<file path="config.mk">
export PLATFORM = ihp-sg13g2
export DESIGN_NAME = mcs4_clock_sequencer
export DESIGN_NICKNAME = d
export VERILOG_FILES = /design/src/rtl/mcs4_clock_sequencer.sv
export SDC_FILE = /design/constraint.sdc
export NUM_CORES = 1
export LEC_CHECK = 0
export BUFFER_PORTS_ARGS = -buffer_cell sg13g2_buf_2
export CAP_MARGIN = 20
export CELL_PAD_IN_SITES_DETAIL_PLACEMENT = 2
export CELL_PAD_IN_SITES_GLOBAL_PLACEMENT = 2
export CORE_ASPECT_RATIO = 1.1
export CORE_MARGIN = 35
export CORE_UTILIZATION = 38
export CTS_CLUSTER_DIAMETER = 80
export DETAILED_ROUTE_END_ITERATION = 8
export PLACE_DENSITY_LB_ADDON = 0.1
export SYNTH_ARGS = -nofsm -noshare
export SYNTH_HDL_FRONTEND = slang
export SYNTH_SLANG_ARGS = --single-unit
</file>
<file path="constraint.sdc">
create_clock -name clk -period 1.3 [get_ports clk]
set_input_delay 0 -clock clk [delete_from_list [all_inputs] [get_ports clk]]
set_output_delay 0 -clock clk [all_outputs]
set_load 0.1 [all_outputs]
</file>
<file path="src/rtl/mcs4_clock_sequencer.sv">
// Clock-phase controller for the 4004 core: two-phase clocks, power-on clear, subcycle
// tracking with sync re-alignment, and run/halt/single-step sequencing from one clock.
module mcs4_clock_sequencer #(
  parameter int unsigned SLOT_LEN   = 2,
  parameter int unsigned POC_CYCLES = 8
) (
  input  logic        clk,
  input  logic        rst_n,
  input  logic        run,
  input  logic        step_req,
  input  logic        poc_req,
  input  logic        sync_in,
  output logic        clk1,
  output logic        clk2,
  output logic        poc,
  output logic [7:0]  phase,
  output logic        halted,
  output logic        step_ack,
  output logic        sync_err,
  output logic [15:0] cycle_cnt
);

  localparam int unsigned TW = (SLOT_LEN > 1) ? $clog2(SLOT_LEN) : 1;
  localparam int unsigned PW = $clog2(POC_CYCLES + 1);
  localparam logic [TW-1:0] TLast = TW'(SLOT_LEN - 1);
  localparam logic [PW-1:0] PLast = PW'(POC_CYCLES - 1);

  typedef enum logic [1:0] {StPoc, StRun, StHalt, StStep} state_e;

  state_e        state_q, state_d;
  logic [TW-1:0] t_q, t_d;
  logic [1:0]    s_q, s_d;
  logic [2:0]    p_q, p_d;
  logic [PW-1:0] poc_cnt_q, poc_cnt_d;
  logic          step_prev_q, step_pend_q, step_pend_d;
  logic          poc_pend_q, poc_pend_d;

  logic running, sub_end, sync_hit, bnd, bad_sync, enter_poc, cnt_inc;

  // Counters always point at the position the outputs will show after the next edge.
  always_comb begin
    running   = (state_q != StHalt);
    sub_end   = running && (t_q == TLast) && (s_q == 2'd3);
    sync_hit  = sub_end && sync_in && ((state_q == StRun) || (state_q == StStep));
    bnd       = sub_end && ((p_q == 3'd7) || sync_hit);
    bad_sync  = sync_hit && (p_q != 3'd7);
    cnt_inc   = bnd && ((state_q == StRun) || (state_q == StStep));

    state_d = state_q;
    unique case (state_q)
      StPoc:  if (bnd && (poc_cnt_q == PLast)) state_d = run ? StRun : StHalt;
      StRun:  if (bnd) begin
                if (poc_pend_q)  state_d = StPoc;
                else if (!run)   state_d = StHalt;
              end
      StHalt: if (poc_pend_q)       state_d = StPoc;
              else if (run)         state_d = StRun;
              else if (step_pend_q) state_d = StStep;
      StStep: if (bnd) state_d = poc_pend_q ? StPoc : StHalt;
      default: state_d = StPoc;
    endcase

    enter_poc = (state_d == StPoc) && (state_q != StPoc);

    poc_pend_d = enter_poc ? 1'b0 : (poc_pend_q | poc_req);
    if (enter_poc || ((state_q == StHalt) && (state_d == StStep))) step_pend_d = 1'b0;
    else step_pend_d = step_pend_q | (step_req & ~step_prev_q);

    poc_cnt_d = poc_cnt_q;
    if (enter_poc) poc_cnt_d = '0;
    else if ((state_q == StPoc) && bnd) poc_cnt_d = poc_cnt_q + PW'(1);

    t_d = t_q;
    s_d = s_q;
    p_d = p_q;
    if (!running) begin
      t_d = '0;
      s_d = '0;
      p_d = '0;
    end else if (t_q != TLast) begin
      t_d = t_q + TW'(1);
    end else begin
      t_d = '0;
      s_d = s_q + 2'd1;
      if (s_q == 2'd3) p_d = sync_hit ? 3'd0 : p_q + 3'd1;
    end
  end

  always_ff @(posedge clk or negedge rst_n) begin
    if (!rst_n) begin
      state_q     <= StPoc;
      t_q         <= '0;
      s_q         <= '0;
      p_q         <= '0;
      poc_cnt_q   <= '0;
      step_prev_q <= 1'b0;
      step_pend_q <= 1'b0;
      poc_pend_q  <= 1'b0;
    end else begin
      state_q     <= state_d;
      t_q         <= t_d;
      s_q         <= s_d;
      p_q         <= p_d;
      poc_cnt_q   <= poc_cnt_d;
      step_prev_q <= step_req;
      step_pend_q <= step_pend_d;
      poc_pend_q  <= poc_pend_d;
    end
  end

  always_ff @(posedge clk or negedge rst_n) begin
    if (!rst_n) begin
      clk1      <= 1'b0;
      clk2      <= 1'b0;
      poc       <= 1'b1;
      phase     <= 8'h01;
      halted    <= 1'b0;
      step_ack  <= 1'b0;
      sync_err  <= 1'b0;
      cycle_cnt <= 16'h0000;
    end else begin
      clk1     <= running && (s_q == 2'd0);
      clk2     <= running && (s_q == 2'd2);
      poc      <= (state_q == StPoc);
      phase    <= running ? (8'h01 << p_q) : 8'h01;
      halted   <= (state_d == StHalt);
      step_ack <= (state_q == StStep) && bnd;
      sync_err <= bad_sync;
      if (cnt_inc) cycle_cnt <= cycle_cnt + 16'd1;
    end
  end

endmodule

</file>
<file path="ihp-sg13g2_excerpts/config.mk">
# Excerpt of ihp-sg13g2/config.mk
# The design's config.mk overrides what is set with ?=.
export DONT_USE_CELLS += \
sg13g2_lgcp_1 \
sg13g2_sighold \
sg13g2_slgcp_1 \
sg13g2_dfrbp_2
export IO_PLACER_V ?= Metal2
export IO_PLACER_H ?= Metal3
export CORE_MARGIN ?= 17.5
export PLACE_DENSITY ?= 0.65
export MIN_ROUTING_LAYER    ?= Metal2
export MAX_ROUTING_LAYER    ?= Metal5
</file>
<file path="ihp-sg13g2_excerpts/tech.lef">
# Excerpt of ihp-sg13g2/lef/sg13g2_tech.lef
LAYER Metal2
  TYPE ROUTING ;
  DIRECTION VERTICAL ;
  PITCH 0.48 ;
  WIDTH 0.20 ;
END Metal2
LAYER Metal3
  TYPE ROUTING ;
  DIRECTION HORIZONTAL ;
  PITCH 0.42 ;
  WIDTH 0.20 ;
END Metal3
LAYER Metal4
  TYPE ROUTING ;
  DIRECTION VERTICAL ;
  PITCH 0.48 ;
  WIDTH 0.20 ;
END Metal4
LAYER Metal5
  TYPE ROUTING ;
  DIRECTION HORIZONTAL ;
  PITCH 0.42 ;
  WIDTH 0.20 ;
END Metal5
# Excerpt of ihp-sg13g2/lef/sg13g2_stdcell.lef
SITE CoreSite
  CLASS CORE ;
  SIZE 0.48 BY 3.78 ;
END CoreSite
</file>
<file path="ihp-sg13g2_excerpts/setRC.tcl">
# Excerpt of ihp-sg13g2/setRC.tcl
# kohm/um and pF/um, for estimates until the routed wires are extracted.
set_layer_rc -layer Metal2 -resistance 2.53519E-03 -capacitance 1.69121E-04
set_layer_rc -layer Metal3 -resistance 1.54329E-03 -capacitance 1.82832E-04
set_layer_rc -layer Metal4 -resistance 6.31424E-04 -capacitance 1.66454E-04
set_layer_rc -layer Metal5 -resistance 6.84051E-04 -capacitance 8.57431E-05
set_wire_rc -signal -resistance 2.07259E-03 -capacitance 1.73072E-04
set_wire_rc -clock -resistance 2.48603E-03 -capacitance 1.44812E-04
</file>
<file path="ihp-sg13g2_excerpts/cells.lib">
/* An excerpt, not the whole library; the values are those that the flow read. Cells: for some kinds
   of gate, the type with the most total area after synthesis (run 1). Some cells of the worst setup
   path after layout (run 1) are included. Some of that path's arcs have their delay table, with
   only the index points near the path's slews and loads. Where several tables fit an arc's edges,
   the slowest sets its delay; tables that set no delay on this path are left out. The other tables
   are samples, cut to their first index points. Everything else is left out. */
/* ihp-sg13g2/lib/sg13g2_stdcell_typ_1p20V_25C.lib */
library (sg13g2_stdcell_typ_1p20V_25C) {
  delay_model : table_lookup;
  capacitive_load_unit (1,pf);
  leakage_power_unit : "1pW";
  time_unit : "1ns";
  voltage_unit : "1V";
  nom_temperature : 25;
  nom_voltage : 1.2;
  operating_conditions (sg13g2_stdcell_typ_1p20V_25C) {
    process : 1;
    temperature : 25;
    voltage : 1.2;
  }
  lu_table_template (TIMING_DELAY_7x7ds1) {
    variable_1 : input_net_transition;
    variable_2 : total_output_net_capacitance;
  }
  power_lut_template (passive_POWER_7x1ds1) {
    variable_1 : input_transition_time;
  }
  cell (sg13g2_a221oi_1) {
    area : 14.5152;
    pin (Y) {
      direction : "output";
      function : "!((A1*A2)+(B1*B2)+C1)";
      timing () {
        related_pin : "A2";
        timing_sense : negative_unate;
        timing_type : combinational;
        when : "(A1 * !B1 * !B2 * !C1)";
        cell_fall (TIMING_DELAY_7x7ds1) {
          index_1 ("0.0966, 0.174");
          index_2 ("0.001, 0.0234");
          values ( \
            "0.0883934, 0.192661", \
            "0.112074, 0.226075" \
          );
        }
      }
    }
    pin (A1) {
      direction : "input";
      capacitance : 0.00296655;
      rise_capacitance : 0.00294125;
      fall_capacitance : 0.00299185;
    }
    pin (A2) {
      direction : "input";
      capacitance : 0.00300247;
      rise_capacitance : 0.00305076;
      fall_capacitance : 0.00295419;
    }
    pin (B1) {
      direction : "input";
      capacitance : 0.00292453;
      rise_capacitance : 0.00291621;
      fall_capacitance : 0.00293285;
    }
    pin (B2) {
      direction : "input";
      capacitance : 0.00302059;
      rise_capacitance : 0.00308525;
      fall_capacitance : 0.00295594;
    }
    pin (C1) {
      direction : "input";
      capacitance : 0.0028559;
      rise_capacitance : 0.00293337;
      fall_capacitance : 0.00277843;
    }
  }
  cell (sg13g2_and3_1) {
    area : 12.7008;
    pin (X) {
      direction : "output";
      function : "(A*B*C)";
      timing () {
        related_pin : "C";
        timing_sense : positive_unate;
        timing_type : combinational;
        cell_fall (TIMING_DELAY_7x7ds1) {
          index_1 ("0.0186, 0.0966");
          index_2 ("0.001, 0.0234, 0.039");
          values ( \
            "0.0691248, 0.127808, 0.163167", \
            "0.107598, 0.167, 0.202496" \
          );
        }
      }
    }
    pin (A) {
      direction : "input";
      capacitance : 0.00253572;
      rise_capacitance : 0.0025286;
      fall_capacitance : 0.00254283;
    }
    pin (B) {
      direction : "input";
      capacitance : 0.00251441;
      rise_capacitance : 0.00255653;
      fall_capacitance : 0.00247229;
    }
    pin (C) {
      direction : "input";
      capacitance : 0.00252248;
      rise_capacitance : 0.00257661;
      fall_capacitance : 0.00246835;
    }
  }
  cell (sg13g2_buf_1) {
    area : 7.2576;
    pin (X) {
      direction : "output";
      function : "A";
      timing () {
        related_pin : "A";
        timing_sense : positive_unate;
        timing_type : combinational;
        cell_fall (TIMING_DELAY_7x7ds1) {
          index_1 ("0.0186, 0.0966");
          index_2 ("0.001, 0.0234, 0.039, 0.0648");
          values ( \
            "0.0526983, 0.107891, 0.142774, 0.200168", \
            "0.0854813, 0.142136, 0.177085, 0.234525" \
          );
        }
      }
    }
    pin (A) {
      direction : "input";
      capacitance : 0.00226339;
      rise_capacitance : 0.00229273;
      fall_capacitance : 0.00223405;
    }
  }
  cell (sg13g2_dfrbpq_1) {
    area : 48.9888;
    cell_leakage_power : 510.516;
    pin (Q) {
      direction : "output";
      function : "IQ";
    }
    pin (CLK) {
      direction : "input";
      capacitance : 0.00276968;
      rise_capacitance : 0.00296935;
      fall_capacitance : 0.00253673;
      internal_power () {
        rise_power (passive_POWER_7x1ds1) {
          index_1 ("0.0186, 0.0966");
          values ( \
            "0.0110468, 0.0106605" \
          );
        }
      }
    }
    pin (D) {
      direction : "input";
      capacitance : 0.00141962;
      rise_capacitance : 0.00140953;
      fall_capacitance : 0.00142972;
    }
    pin (RESET_B) {
      direction : "input";
      capacitance : 0.00508666;
      rise_capacitance : 0.00509659;
      fall_capacitance : 0.00507838;
    }
    ff (IQ,IQN) {
      clear : "RESET_B'";
      clocked_on : "CLK";
      next_state : "D";
    }
  }
  cell (sg13g2_nor2_1) {
    area : 7.2576;
    cell_leakage_power : 82.9235;
    pin (Y) {
      direction : "output";
      function : "!(A+B)";
    }
    pin (A) {
      direction : "input";
      capacitance : 0.00304068;
      rise_capacitance : 0.00301218;
      fall_capacitance : 0.00306918;
    }
    pin (B) {
      direction : "input";
      capacitance : 0.00291906;
      rise_capacitance : 0.00299277;
      fall_capacitance : 0.00284534;
    }
  }
  cell (sg13g2_o21ai_1) {
    area : 9.072;
    pin (Y) {
      direction : "output";
      function : "!((A1+A2)*B1)";
      timing () {
        related_pin : "A1";
        timing_sense : negative_unate;
        timing_type : combinational;
        cell_rise (TIMING_DELAY_7x7ds1) {
          index_1 ("0.0186, 0.0966");
          index_2 ("0.001, 0.0234, 0.039");
          values ( \
            "0.0668415, 0.223627, 0.330984", \
            "0.0953483, 0.256032, 0.363672" \
          );
        }
      }
    }
    pin (A1) {
      direction : "input";
      capacitance : 0.00337155;
      rise_capacitance : 0.00346418;
      fall_capacitance : 0.00327892;
    }
    pin (A2) {
      direction : "input";
      capacitance : 0.0033406;
      rise_capacitance : 0.00352754;
      fall_capacitance : 0.00315366;
    }
    pin (B1) {
      direction : "input";
      capacitance : 0.00320963;
      rise_capacitance : 0.00329962;
      fall_capacitance : 0.00311964;
    }
  }
  cell (sg13g2_xnor2_1) {
    area : 14.5152;
    cell_leakage_power : 194.767;
    pin (Y) {
      direction : "output";
      function : "!(A^B)";
    }
    pin (A) {
      direction : "input";
      capacitance : 0.00562179;
      rise_capacitance : 0.00565498;
      fall_capacitance : 0.0055886;
    }
    pin (B) {
      direction : "input";
      capacitance : 0.00508831;
      rise_capacitance : 0.00510961;
      fall_capacitance : 0.00506701;
    }
  }
}
</file>
## The excerpt's cells in the synthesized netlist (run 1)

Cells by type:

| library cell | count | area of all instances (sq um) |
|---|---|---|
| dfrbpq_1 | 45 | 2,204.5 |
| xnor2_1 | 14 | 203.2 |
| nor2_1 | 15 | 108.9 |
| o21ai_1 | 8 | 72.6 |
| a221oi_1 | 2 | 29.0 |
| buf_1 | 4 | 29.0 |
| and3_1 | 1 | 12.7 |
| types not in the excerpt (17) | 89 | 852.8 |
| total | 178 | 3,512.7 |

## Cell delays on the worst setup path of the routed design (run 1)

With extracted wires. A load is pins plus wire; the timer also models wire resistance, so a delay can differ from the table's value at that load.

- Path kind: flip-flop to flip-flop
- Launch clock arrival: 0.2231 ns

Arcs:

| library cell | pins | transitions | input wire delay (ns) | input transition (ns) | load capacitance (pF) | arc delay (ns) |
|---|---|---|---|---|---|---|
| dfrbpq_1 | CLK to Q | rise to fall | 0.0000 | 0.0434 | 0.0072 | 0.1814 |
| buf_1 | A to X | fall to fall | 0.0000 | 0.0312 | 0.0254 | 0.1177 |
| and3_1 | C to X | fall to fall | 0.0001 | 0.0846 | 0.0126 | 0.1323 |
| o21ai_1 | A2 to Y | fall to rise | 0.0002 | 0.0504 | 0.0280 | 0.2623 |
| a21oi_1 | A2 to Y | rise to fall | 0.0005 | 0.2994 | 0.0051 | 0.1381 |
| o21ai_1 | A1 to Y | fall to rise | 0.0000 | 0.0824 | 0.0089 | 0.1464 |
| a221oi_1 | A2 to Y | rise to fall | 0.0001 | 0.1218 | 0.0045 | 0.1131 |

- Arrival time: 1.3154 ns
- Required time: 1.3959 ns
- Path slack: 0.0804 ns

==> run summary, run 1 <==
• **largest fanout of any net on the critical path** 6
• **worst slack after detailed placement** 54.06 ps
• **post-synthesis compound-gate area fraction** 5.837%
• **Final Skew** 6.594 ps
• **number of nets at the end of the flow** 248
• **most common cell after layout, fill and taps aside** sg13g2_dfrbpq_1
• **Tcrit/Tclk final** 93.81%
• **Avg Cell Area, Syn** 19.73 sq um
• **startpoint class of the critical path** flip-flop
• **Via density** 5.781
• **P_int** 0.002882 W
• **via count of the routed design** 1428
• **TritonCTS clock tree** done
• **highest-count cells in the layout ignoring fill and taps** sg13g2_dfrbpq_1, sg13g2_buf_2, sg13g2_buf_1
• **synthesized-area fraction occupied by and/or/nand/nor cells** 17.20%
• **Reg2Reg Capture Point** halted
• **kind of end point of the critical path** flip-flop
• **number of global-route vias before repair** 1594
• **number of primary I/O pins** 36
• **net switching power** 0.001317 W
• **number of warnings issued by yosys** 1
• **Reg-to-Reg Start** p_q[2]
• **number of max-cap violations** 0
• **Post-Layout Cell Count** 247
• **worst hold path stage count** 3
• **die height** 170.8 um
• **RSZ-0062 raised after global routing** yes
• **combinational family with the most area after synthesis** simple AND/OR/NAND/NOR gates
• **total standard cell area after synthesis** 0.003513 sq mm
• **leakage power** 290.1 nW
• **Cell Area, Placed** 0.003908 sq mm
• **GRT Resource Usage Total** 3.657%
• **total of endpoints with negative setup slack in the final report** 0
• **startpoint of the tightest hold check path** run
• **count of inserted tapcells** 0
• **fraction of layout instances using a drive strength above 1** 23.89%
• **dominant cells by area after synthesis** sg13g2_dfrbpq_1, sg13g2_xnor2_1, sg13g2_nor2_1, sg13g2_xor2_1, sg13g2_inv_1
• **clk root buf** sg13g2_buf_4
• **routability congestion estimate** 0.5291
• **number of H-tree levels** 3
• **library cell with the largest summed area after synthesis** sg13g2_dfrbpq_1
• **design area** 0.004162 sq mm
• **power per unit of standard cell area** 1009 mW/mm^2
• **critical path data required time** 1400 ps
• **Syn Inst Count** 178
• **final-report max-slew violation count** 0
• **final hold violation count** 0
• **clock period minus worst slack** 1220 ps
• **largest net degree at the start of global routing** 9
• **num rows** 25
• **GR Overflow Total** 0
• **portion of total power attributed to combinational logic** 27.4%
• **WL final** 7.355 mm
• **Placed Instances** 227
• **Net Count, Synth** 184
• **power after layout** 0.004200 W
• **wire length of the first global-routing pass** 11.21 mm
• **first-pass detailed-route iteration total** 4
• **Max rail drop VDD** 0.009267 V
• **Inserted Clock Buffers** 9
• **number of synthesized register bits** 45
• **path category of the worst min-delay check** in -> reg
• **Post-route DRC** 0
• **initial antenna violation count** 0
• **Worst Max-Slew Pin Slew** 299.4 ps
• **source-to-sink clock delay at the later pin of the worst-skew pair** 230 ps
• **min setup slack post-route** 80.43 ps
• **overall die width** 161.7 um
• **starting density of the core** 40.76%
• **worst reg2reg setup slack** 80 ps
• **switching portion of total power** 31.36%
• **clock tree buffer depth** 2
• **hold endpoint** state_q[0]
• **DR iter-0 viols** 80
• **clock edge transition at the registers on the reported setup and hold paths** 50 ps
• **synth-to-layout area growth** 18.49%
• **outcome** complete, no violations
• **clock tree sinks** 45
• **share of power burned in registers** 58.1%
• **Clock power frac** 14.4%
• **Post-Route Utilization** 48.29%
• **critical path arrival** 1320 ps
• **worst relative slew slack** 88.06%
• **count of inserted antenna diode cells** 0
• **number of buffer cells added on primary ports** 35
• **max-fanout violation count** 0
• **number of cells on the worst reg-to-reg path** 6
• **synthesized-area fraction occupied by xor and xnor cells** 8.678%
• **area inside the core boundary** 0.008618 sq mm
• **worst setup path class** reg -> reg
• **fraction of synthesized cell area taken by the top area cell type** 62.76%
• **average wire per cell in the routed design** 29.78 um
• **fraction of synthesized area in multiplexers** 0%
• **number of nets with antenna violations after routing** 0
• **count of filler cells inserted in the layout** 551
• **unique cell type count in the Yosys netlist** 24
• **Total Die Area** 0.02762 sq mm
• **highest achievable clock rate** 820.0 MHz
• **sequential share of the synthesized area** 62.76%
• **sum of net half-perimeters after detailed placement** 5.878 mm
==> state kept, by name, summed over array words and instances (netlist names) <==
name,count
t_q,1
halted,1
s_q,2
step_pend_q,1
poc_cnt_q,4
cycle_cnt,16
step_ack,1
poc,1
phase,8
step_prev_q,1
poc_pend_q,1
clk2,1
sync_err,1
p_q,3
clk1,1
state_q,2
==> what timing repair did <==
item                                    in CTS  in global routing
endpoints found under the setup margin       0                  9
endpoints found under the hold margin        4                  0
hold buffers                                 3                  0
resized for setup                            0                  4
setup buffers                                0                  1
==> synthesized netlist by cell type (all sizes together) <==
cell    count
dfrbpq     45
inv        18
nor2       15
xnor2      14
a21oi      10
nand2      10
nand3      10
buf         8
nor4        8
o21ai       8
nand4       7
xor2        7
nor3        6
nor2b       4
a221oi      2
or2         2
a21o        1
and2        1
and3        1
and4        1
==> worst max-delay path by stage <==
stage	start	end	slack (ps)	cells past startpoint
after floorplan	cycle_cnt[0]	cycle_cnt[15]	0.6	5
after global placement	t_q	halted	130	6
after detailed placement	state_q[0]	poc_cnt_q[3]	50	5
after CTS	state_q[0]	poc_cnt_q[3]	30	5
after global routing	p_q[2]	halted	-20	6
final	p_q[2]	halted	80	6
==> cell type report <==
type,instances,area (sq um),share of cell area (%)
Clock buffer,13,159.7,3.836
Sequential cell,45,2219,53.31
Clock inverter,3,16.33,0.3923
Timing Repair Buffer,61,535.2,12.86
Multi-Input combinational cell,107,1134,27.25
Inverter,18,97.98,2.354
==> power by group through the flow <==
stage / clock (W) / sequential, W / combinational [W]
floorplan: 0 / 0.00283 / 0.000503
global placement: 0 / 0.00245 / 0.00113
detailed placement: 0 / 0.00247 / 0.00116
CTS: 0.000625 / 0.00244 / 0.00117
global route: 0.000679 / 0.00246 / 0.00125
finish: 0.000606 / 0.00244 / 0.00115
==> metal layers <==
layer / GRT usage [%] / wire [um] / part of all wire, %
Metal5: 0 / 0 / 0
Metal3: 5.460 / 3064 / 42
Metal2: 9.638 / 4249 / 58
Metal4: 0 / 40 / 0.54
==> logic make-up (layout without fill, tap and decap cells) <==
logic type | Yosys count | count (layout)
compound gates | 21 | 21
xor+xnor | 21 | 21
buf+inv | 26 | 95
flops | 45 | 45
simple gates | 65 | 65
==> worst max-delay path, stage by stage, from the launching register on <==
cell	delay [ps]
sg13g2_dfrbpq_1	180
sg13g2_buf_1	120
sg13g2_and3_1	130
sg13g2_o21ai_1	260
sg13g2_a21oi_1	140
sg13g2_o21ai_1	150
sg13g2_a221oi_1	110
==> through the flow <==
step / hold WS [ps] / TNS (ps)
after global routing: 12.68 / -21.02
after global placement: 98.87 / 0
after detailed placement: 102.0 / 0
after CTS: 9.846 / 0
after floorplan: 32.23 / 0
final: 20.66 / 0
Power figures use the tool's default switching activity.
==> run 2: changes to the inputs <==
==> config.mk (replaced) <==
export PLATFORM = ihp-sg13g2
export DESIGN_NAME = mcs4_clock_sequencer
export DESIGN_NICKNAME = d
export VERILOG_FILES = /design/src/rtl/mcs4_clock_sequencer.sv
export SDC_FILE = /design/constraint.sdc
export NUM_CORES = 1
export LEC_CHECK = 0
export BUFFER_PORTS_ARGS = -buffer_cell sg13g2_buf_2
export CAP_MARGIN = 20
export CORE_ASPECT_RATIO = 1.1
export CORE_MARGIN = 35
export CORE_UTILIZATION = 55
export CTS_CLUSTER_DIAMETER = 80
export DETAILED_ROUTE_END_ITERATION = 8
export PLACE_DENSITY = 0.81
export SYNTH_ARGS = -nofsm -noshare
export SYNTH_HDL_FRONTEND = slang
export SYNTH_SLANG_ARGS = --single-unit
==> run 2 against run 1 <==
First-iteration DRC count is 16% lower. Via count is 3.2% lower. Fmax hardly changed. Sequential power hardly changed. Critical endpoint is now cycle_cnt[15].
==> run summary, run 2 (synthesized netlist as in run 1, its figures left out) <==
• **outcome** complete, no violations
• **registers with the most flip-flops** cycle_cnt x16, phase x8, poc_cnt_q x4
• **Reg-to-Reg Start** state_q[0]
• **startpoint of the most critical setup path** state_q[0]
• **Reg2Reg Capture Point** cycle_cnt[15]
• **share of power burned in registers** 59.3%, +1.2 points
• **number of nets with antenna violations after routing** 0, unchanged
• **total of endpoints with negative setup slack in the final report** 0, unchanged
• **WL final** 6.007 mm, -18%
• **sum of net half-perimeters after detailed placement** 4.858 mm, -17%
• **clk root buf** sg13g2_buf_4
• **initial antenna violation count** 0, unchanged
• **Post-Layout Cell Count** 240, -2.8%
• **RSZ-0062 raised after global routing** no
• **leakage power** 139.6 nW, -52%
• **number of nets at the end of the flow** 242, -2.4%
• **number of H-tree levels** 3, unchanged
• **overall die width** 146.2 um, -9.6%
• **largest register by flop count** cycle_cnt
• **Slowest cell on crit path** sg13g2_dfrbpq_1
• **clock edge transition at the registers on the reported setup and hold paths** 50 ps, about the same
• **num rows** 21, -16%
• **Worst Setup EP** cycle_cnt[15]
• **final-report max-slew violation count** 0, unchanged
• **max FFs per register** 16, unchanged
• **number of buffer cells added on primary ports** 35, unchanged
• **largest fanout of any net on the critical path** 8, +2
• **highest achievable clock rate** 819.6 MHz, about the same
• **clock tree sinks** 45, unchanged
• **worst reg2reg setup slack** 80 ps, about the same
• **TNS Setup** 0 ps, unchanged
• **chain of cells forming the critical path** nand2_1 -> a21o_1 -> nor4_2 -> nand4_1 -> xnor2_1
• **wire length of the first global-routing pass** 9.266 mm, -17%
• **Clock power frac** 14.2%, -0.2 points
• **count of filler cells inserted in the layout** 295, -46%
• **first-pass detailed-route iteration total** 4, unchanged
• **Total Die Area** 0.02249 sq mm, -19%
• **die height** 153.8 um, -10%
• **number of primary I/O pins** 36, unchanged
• **Worst path max stage delay** 270 ps, about the same
• **Worst Max-Slew Pin Slew** 326.4 ps, +27.00 ps
• **Via density** 5.758, -0.40%
• **largest net degree at the start of global routing** 9, unchanged
• **Final Skew** 3.625 ps, -2.969 ps
• **Post-route DRC** 0, unchanged
• **area inside the core boundary** 0.006020 sq mm, -30%
• **Cell Area, Placed** 0.003872 sq mm, -0.93%
• **average wire per cell in the routed design** 25.03 um, -16%
• **number of cells on the worst reg-to-reg path** 5, -1
• **count of inserted tapcells** 0, unchanged
• **worst setup path class** reg -> reg
• **power after layout** 0.004139 W, -1.5%
• **most common cell after layout, fill and taps aside** sg13g2_dfrbpq_1
• **count of inserted antenna diode cells** 0, unchanged
• **design area** 0.004104 sq mm, -1.4%
• **DR iter-0 viols** 67, -16%
• **clock period minus worst slack** 1220 ps, +0.5665 ps
• **highest-count cells in the layout ignoring fill and taps** sg13g2_dfrbpq_1, sg13g2_buf_2, sg13g2_inv_1
• **startpoint class of the critical path** flip-flop
• **max-fanout violation count** 0, unchanged
• **routability congestion estimate** 0.5000, -5.5%
• **number of global-route vias before repair** 1435, -10%
• **post-CTS setup-driven buffer insertion count** 0, unchanged
• **TritonCTS clock tree** done
• **fraction of layout instances using a drive strength above 1** 23.75%, -0.14 points
• **worst relative slew slack** 86.98%, -1.1 points
• **critical path arrival** 1330 ps, about the same
• **via count of the routed design** 1382, -3.2%
• **starting density of the core** 58.35%, +18 points
• **Max rail drop VDD** 0.004454 V, -52%
• **kind of end point of the critical path** flip-flop
• **GRT Resource Usage Total** 3.603%, -0.054 points
• **final hold violation count** 0, unchanged
• **switching portion of total power** 30.88%, -0.48 points
• **source-to-sink clock delay at the later pin of the worst-skew pair** 220 ps, about the same
• **Placed Instances** 222, -2.2%
• **net switching power** 0.001278 W, -3.0%
• **P_int** 0.002860 W, -0.76%
• **Inserted Clock Buffers** 9, unchanged
• **Tcrit/Tclk final** 93.86%, about the same
• **path category of the worst min-delay check** in -> reg
• **clock tree buffer depth** 2, unchanged
• **number of max-cap violations** 0, unchanged
• **synth-to-layout area growth** 16.84%
• **power per unit of standard cell area** 1008 mW/mm^2, about the same
• **GR Overflow Total** 0, unchanged
• **critical path data required time** 1410 ps, about the same
• **portion of total power attributed to combinational logic** 26.4%, -1.0 points
-- run 2: power groups by stage --
stage                     combinational [W]  clock [W]  sequential [W]
after detailed placement            0.00110          0         0.00248
after floorplan                    0.000503          0         0.00283
after global routing                0.00117   0.000653         0.00248
after CTS                           0.00111   0.000604         0.00245
final                               0.00109   0.000589         0.00246
after global placement              0.00107          0         0.00246
-- run 2: cell type report --
| type | count | area (sq um) | area share, % |
|---|---|---|---|
| flip-flops and latches | 45 | 2219 | 54.07 |
| multi-input cells | 107 | 1129 | 27.50 |
| repair buffers | 55 | 489.9 | 11.94 |
| clock buffers | 12 | 152.4 | 3.714 |
| inverters | 18 | 97.98 | 2.387 |
| clock inverters | 3 | 16.33 | 0.3979 |
-- run 2: per-layer routing --
metal   routed length, um  global-route usage [%]  vias up
Metal1                  -                       -      751
Metal2               3511                   9.396      618
Metal3               2430                   5.426       13
Metal4                 65                       0        0
Metal5                  0                       0        -
-- run 2: critical path: cells and delay by family (launching register included) --
kind	cells	cell delay, ps
AOI/OAI and AO/OA	1	190
xor gates and xnor gates	1	110
DFF	1	270
and+or+nand+nor	3	530
-- run 2: worst min path at each step --
stage                     depth (start not counted)     endpoint  slack, ps      from
after floorplan                                   0  step_prev_q         30  step_req
after global placement                            1  step_prev_q        100  step_req
after detailed placement                          1  step_prev_q        100  step_req
after CTS                                         3   state_q[0]         20       run
after global routing                              3   state_q[0]         30       run
final                                             3   state_q[0]         30       run
-- run 2: per-stage QoR --
step	util, %	hold slack (ps)	worst slack, ps
floorplan	-	32.23	0.5700
CTS	67.93	17.17	57.72
detailed placement	64.32	98.02	81.52
global placement	64.32	97.23	160.3
finish	68.17	25.58	79.87
global route	68.17	26.11	1.686
-- run 2: what timing repair did --
action | 4_1_cts | 5_1_grt
hold endpoints to repair | 4 | 0
hold buffers | 3 | 0
setup endpoints to repair | 0 | 1
gates resized for setup | 0 | 2
==> run 3: changes to the inputs <==
==> constraint.sdc (replaced) <==
create_clock -name clk -period 1.3 [get_ports clk]
set_input_delay 0.26 -clock clk [delete_from_list [all_inputs] [get_ports clk]]
set_output_delay 0.26 -clock clk [all_outputs]
set_load 0.1 [all_outputs]
==> run 3 against run 2 <==
Clock skew up 3.8 ps. Clock power is 2% higher. Total power rose by 1.2%. Critical path depth stayed put. Sequential cell count did not move. Final cell count rose by 0.83%. Final area fell by 0.27%. Register-to-register slack barely moved. Largest cell class unchanged.
==> run summary, run 3 (synthesized netlist as in run 1, its figures left out) <==
• **fraction of layout instances using a drive strength above 1** 24.38%, +0.63 points
• **Cell Area, Placed** 0.003897 sq mm, +0.66%
• **final hold violation count** 0, unchanged
• **worst slack after detailed placement** 46.16 ps, -35.37 ps
• **GRT Resource Usage Total** 3.941%, +0.34 points
• **sum of net half-perimeters after detailed placement** 5.187 mm, +6.8%
• **highest achievable clock rate** 829.0 MHz, +1.2%
• **starting density of the core** 58.35%, unchanged
• **max-fanout violation count** 0, unchanged
• **kind of end point of the critical path** flip-flop
• **overall die width** 146.2 um, unchanged
• **clock edge transition at the registers on the reported setup and hold paths** 50 ps, about the same
• **Worst Max-Slew Pin Slew** 249.6 ps, -76.76 ps
• **source-to-sink clock delay at the later pin of the worst-skew pair** 230 ps, about the same
• **TNS Setup** 0 ps, unchanged
• **Total Die Area** 0.02249 sq mm, unchanged
• **worst relative slew slack** 90.04%, +3.1 points
• **hold-fix buffer count after cts** 0, -3
• **num rows** 21, unchanged
• **count of inserted tapcells** 0, unchanged
• **Final Hold Slack** 124.6 ps, +98.98 ps
• **worst reg2reg setup slack** 90 ps, about the same
• **design area** 0.004093 sq mm, -0.27%
• **routability congestion estimate** 0.5111, +2.2%
• **WL final** 6.611 mm, +10%
• **die height** 153.8 um, unchanged
• **largest fanout of any net on the critical path** 8, unchanged
• **hold endpoint** step_prev_q
• **number of max-cap violations** 0, unchanged
• **Buf/Inv on CP** 0, unchanged
• **worst setup path class** reg -> reg
• **final-report max-slew violation count** 0, unchanged
• **area inside the core boundary** 0.006020 sq mm, unchanged
• **registers with the most flip-flops** cycle_cnt x16, phase x8, poc_cnt_q x4
• **GR Overflow Total** 0, unchanged
• **largest net degree at the start of global routing** 9, unchanged
• **Worst path max stage delay** 250 ps, -20 ps
• **highest-count cells in the layout ignoring fill and taps** sg13g2_buf_2, sg13g2_dfrbpq_1, sg13g2_buf_1
• **Reg-to-Reg Start** state_q[0]
• **clock tree sinks** 45, unchanged
• **critical path arrival** 1290 ps, -40 ps
• **chain of cells forming the critical path** nor2_1 -> nand4_1 -> nor4_2 -> o21ai_1 -> a221oi_1
• **Final Skew** 7.451 ps, +3.826 ps
• **outcome** complete, no violations
• **number of nets at the end of the flow** 243, +0.41%
• **synth-to-layout area growth** 16.53%
• **most common cell after layout, fill and taps aside** sg13g2_buf_2
• **clk root buf** sg13g2_buf_4
• **critical path data required time** 1390 ps, -20 ps
• **largest register by flop count** cycle_cnt
• **cell family contributing the most delay on the critical path** simple AND/OR/NAND/NOR gates
• **Inserted Clock Buffers** 9, unchanged
• **number of global-route vias before repair** 1470, +2.4%
• **number of H-tree levels** 3, unchanged
• **clock tree buffer depth** 2, unchanged
• **power per unit of standard cell area** 1024 mW/mm^2, +1.5%
• **total of endpoints with negative setup slack in the final report** 0, unchanged
• **average wire per cell in the routed design** 27.32 um, +9.1%
• **Placed Instances** 225, +1.4%
• **max FFs per register** 16, unchanged
• **initial antenna violation count** 0, unchanged
• **number of nets with antenna violations after routing** 0, unchanged
• **startpoint of the tightest hold check path** step_req
• **startpoint class of the critical path** flip-flop
• **wire length of the first global-routing pass** 9.950 mm, +7.4%
• **TritonCTS clock tree** done
• **count of inserted antenna diode cells** 0, unchanged
• **first-pass detailed-route iteration total** 4, unchanged
• **clock period minus worst slack** 1206 ps, -13.93 ps
• **DR iter-0 viols** 110, +64%
• **worst hold path stage count** 1, -2
• **Via density** 6.058, +5.2%
• **leakage power** 143.4 nW, +2.7%
• **via count of the routed design** 1466, +6.1%
• **Post-Layout Cell Count** 242, +0.83%
• **Tcrit/Tclk final** 92.79%, -1.1 points
• **Post-route DRC** 0, unchanged
• **number of buffer cells added on primary ports** 35, unchanged
• **Max rail drop VDD** 0.006530 V, +47%
• **Reg2Reg Capture Point** halted
• **min setup slack post-route** 93.79 ps, +13.93 ps
• **Slowest cell on crit path** sg13g2_dfrbpq_1
• **path category of the worst min-delay check** in -> reg
• **number of primary I/O pins** 36, unchanged
• **number of cells on the worst reg-to-reg path** 5, unchanged
• **RSZ-0062 raised after global routing** yes
-- run 3: layout make-up --
type / count / area [sq um]
flip-flops and latches: 45 / 2219
fillers: 280 / 1927
multi-input cells: 107 / 1125
repair buffers: 56 / 475.4
clock buffers: 13 / 159.7
inverters: 18 / 97.98
clock inverters: 3 / 16.33
-- run 3: what timing repair did --
action	in CTS	in global routing
setup endpoints to repair	0	3
setup buffers	0	1
gates resized for setup	0	2
-- run 3: where the power goes --
group	internal (W)	switching, W
Sequential	0.00230	0.000149
Clock	0.000296	0.000304
Combinational	0.000289	0.000856
Total	0.00288	0.00131
-- run 3: per-layer routing --
layer	track usage [%]	part of all wire [%]	vias up	wire, um
Metal3	5.627	38	32	2500
Metal1	-	-	758	-
Metal4	0	2.5	0	163
Metal2	10.66	60	676	3947
Metal5	0	0	-	0
-- run 3: how the worst max path moves through the flow --
stage | from | to | cells after the start
finish | state_q[0] | halted | 5
global route | state_q[0] | halted | 5
floorplan | cycle_cnt[0] | cycle_cnt[15] | 5
global placement | sync_in | cycle_cnt[15] | 6
detailed placement | s_q[1] | halted | 6
CTS | s_q[1] | halted | 6
-- run 3: stage by stage --
step,util (%),power [W]
2_1_floorplan,-,0.003336
3_3_place_gp,64.74,0.003552
3_5_place_dp,64.74,0.003608
4_1_cts,67.66,0.004203
5_1_grt,67.99,0.004354
6_report,67.99,0.004190
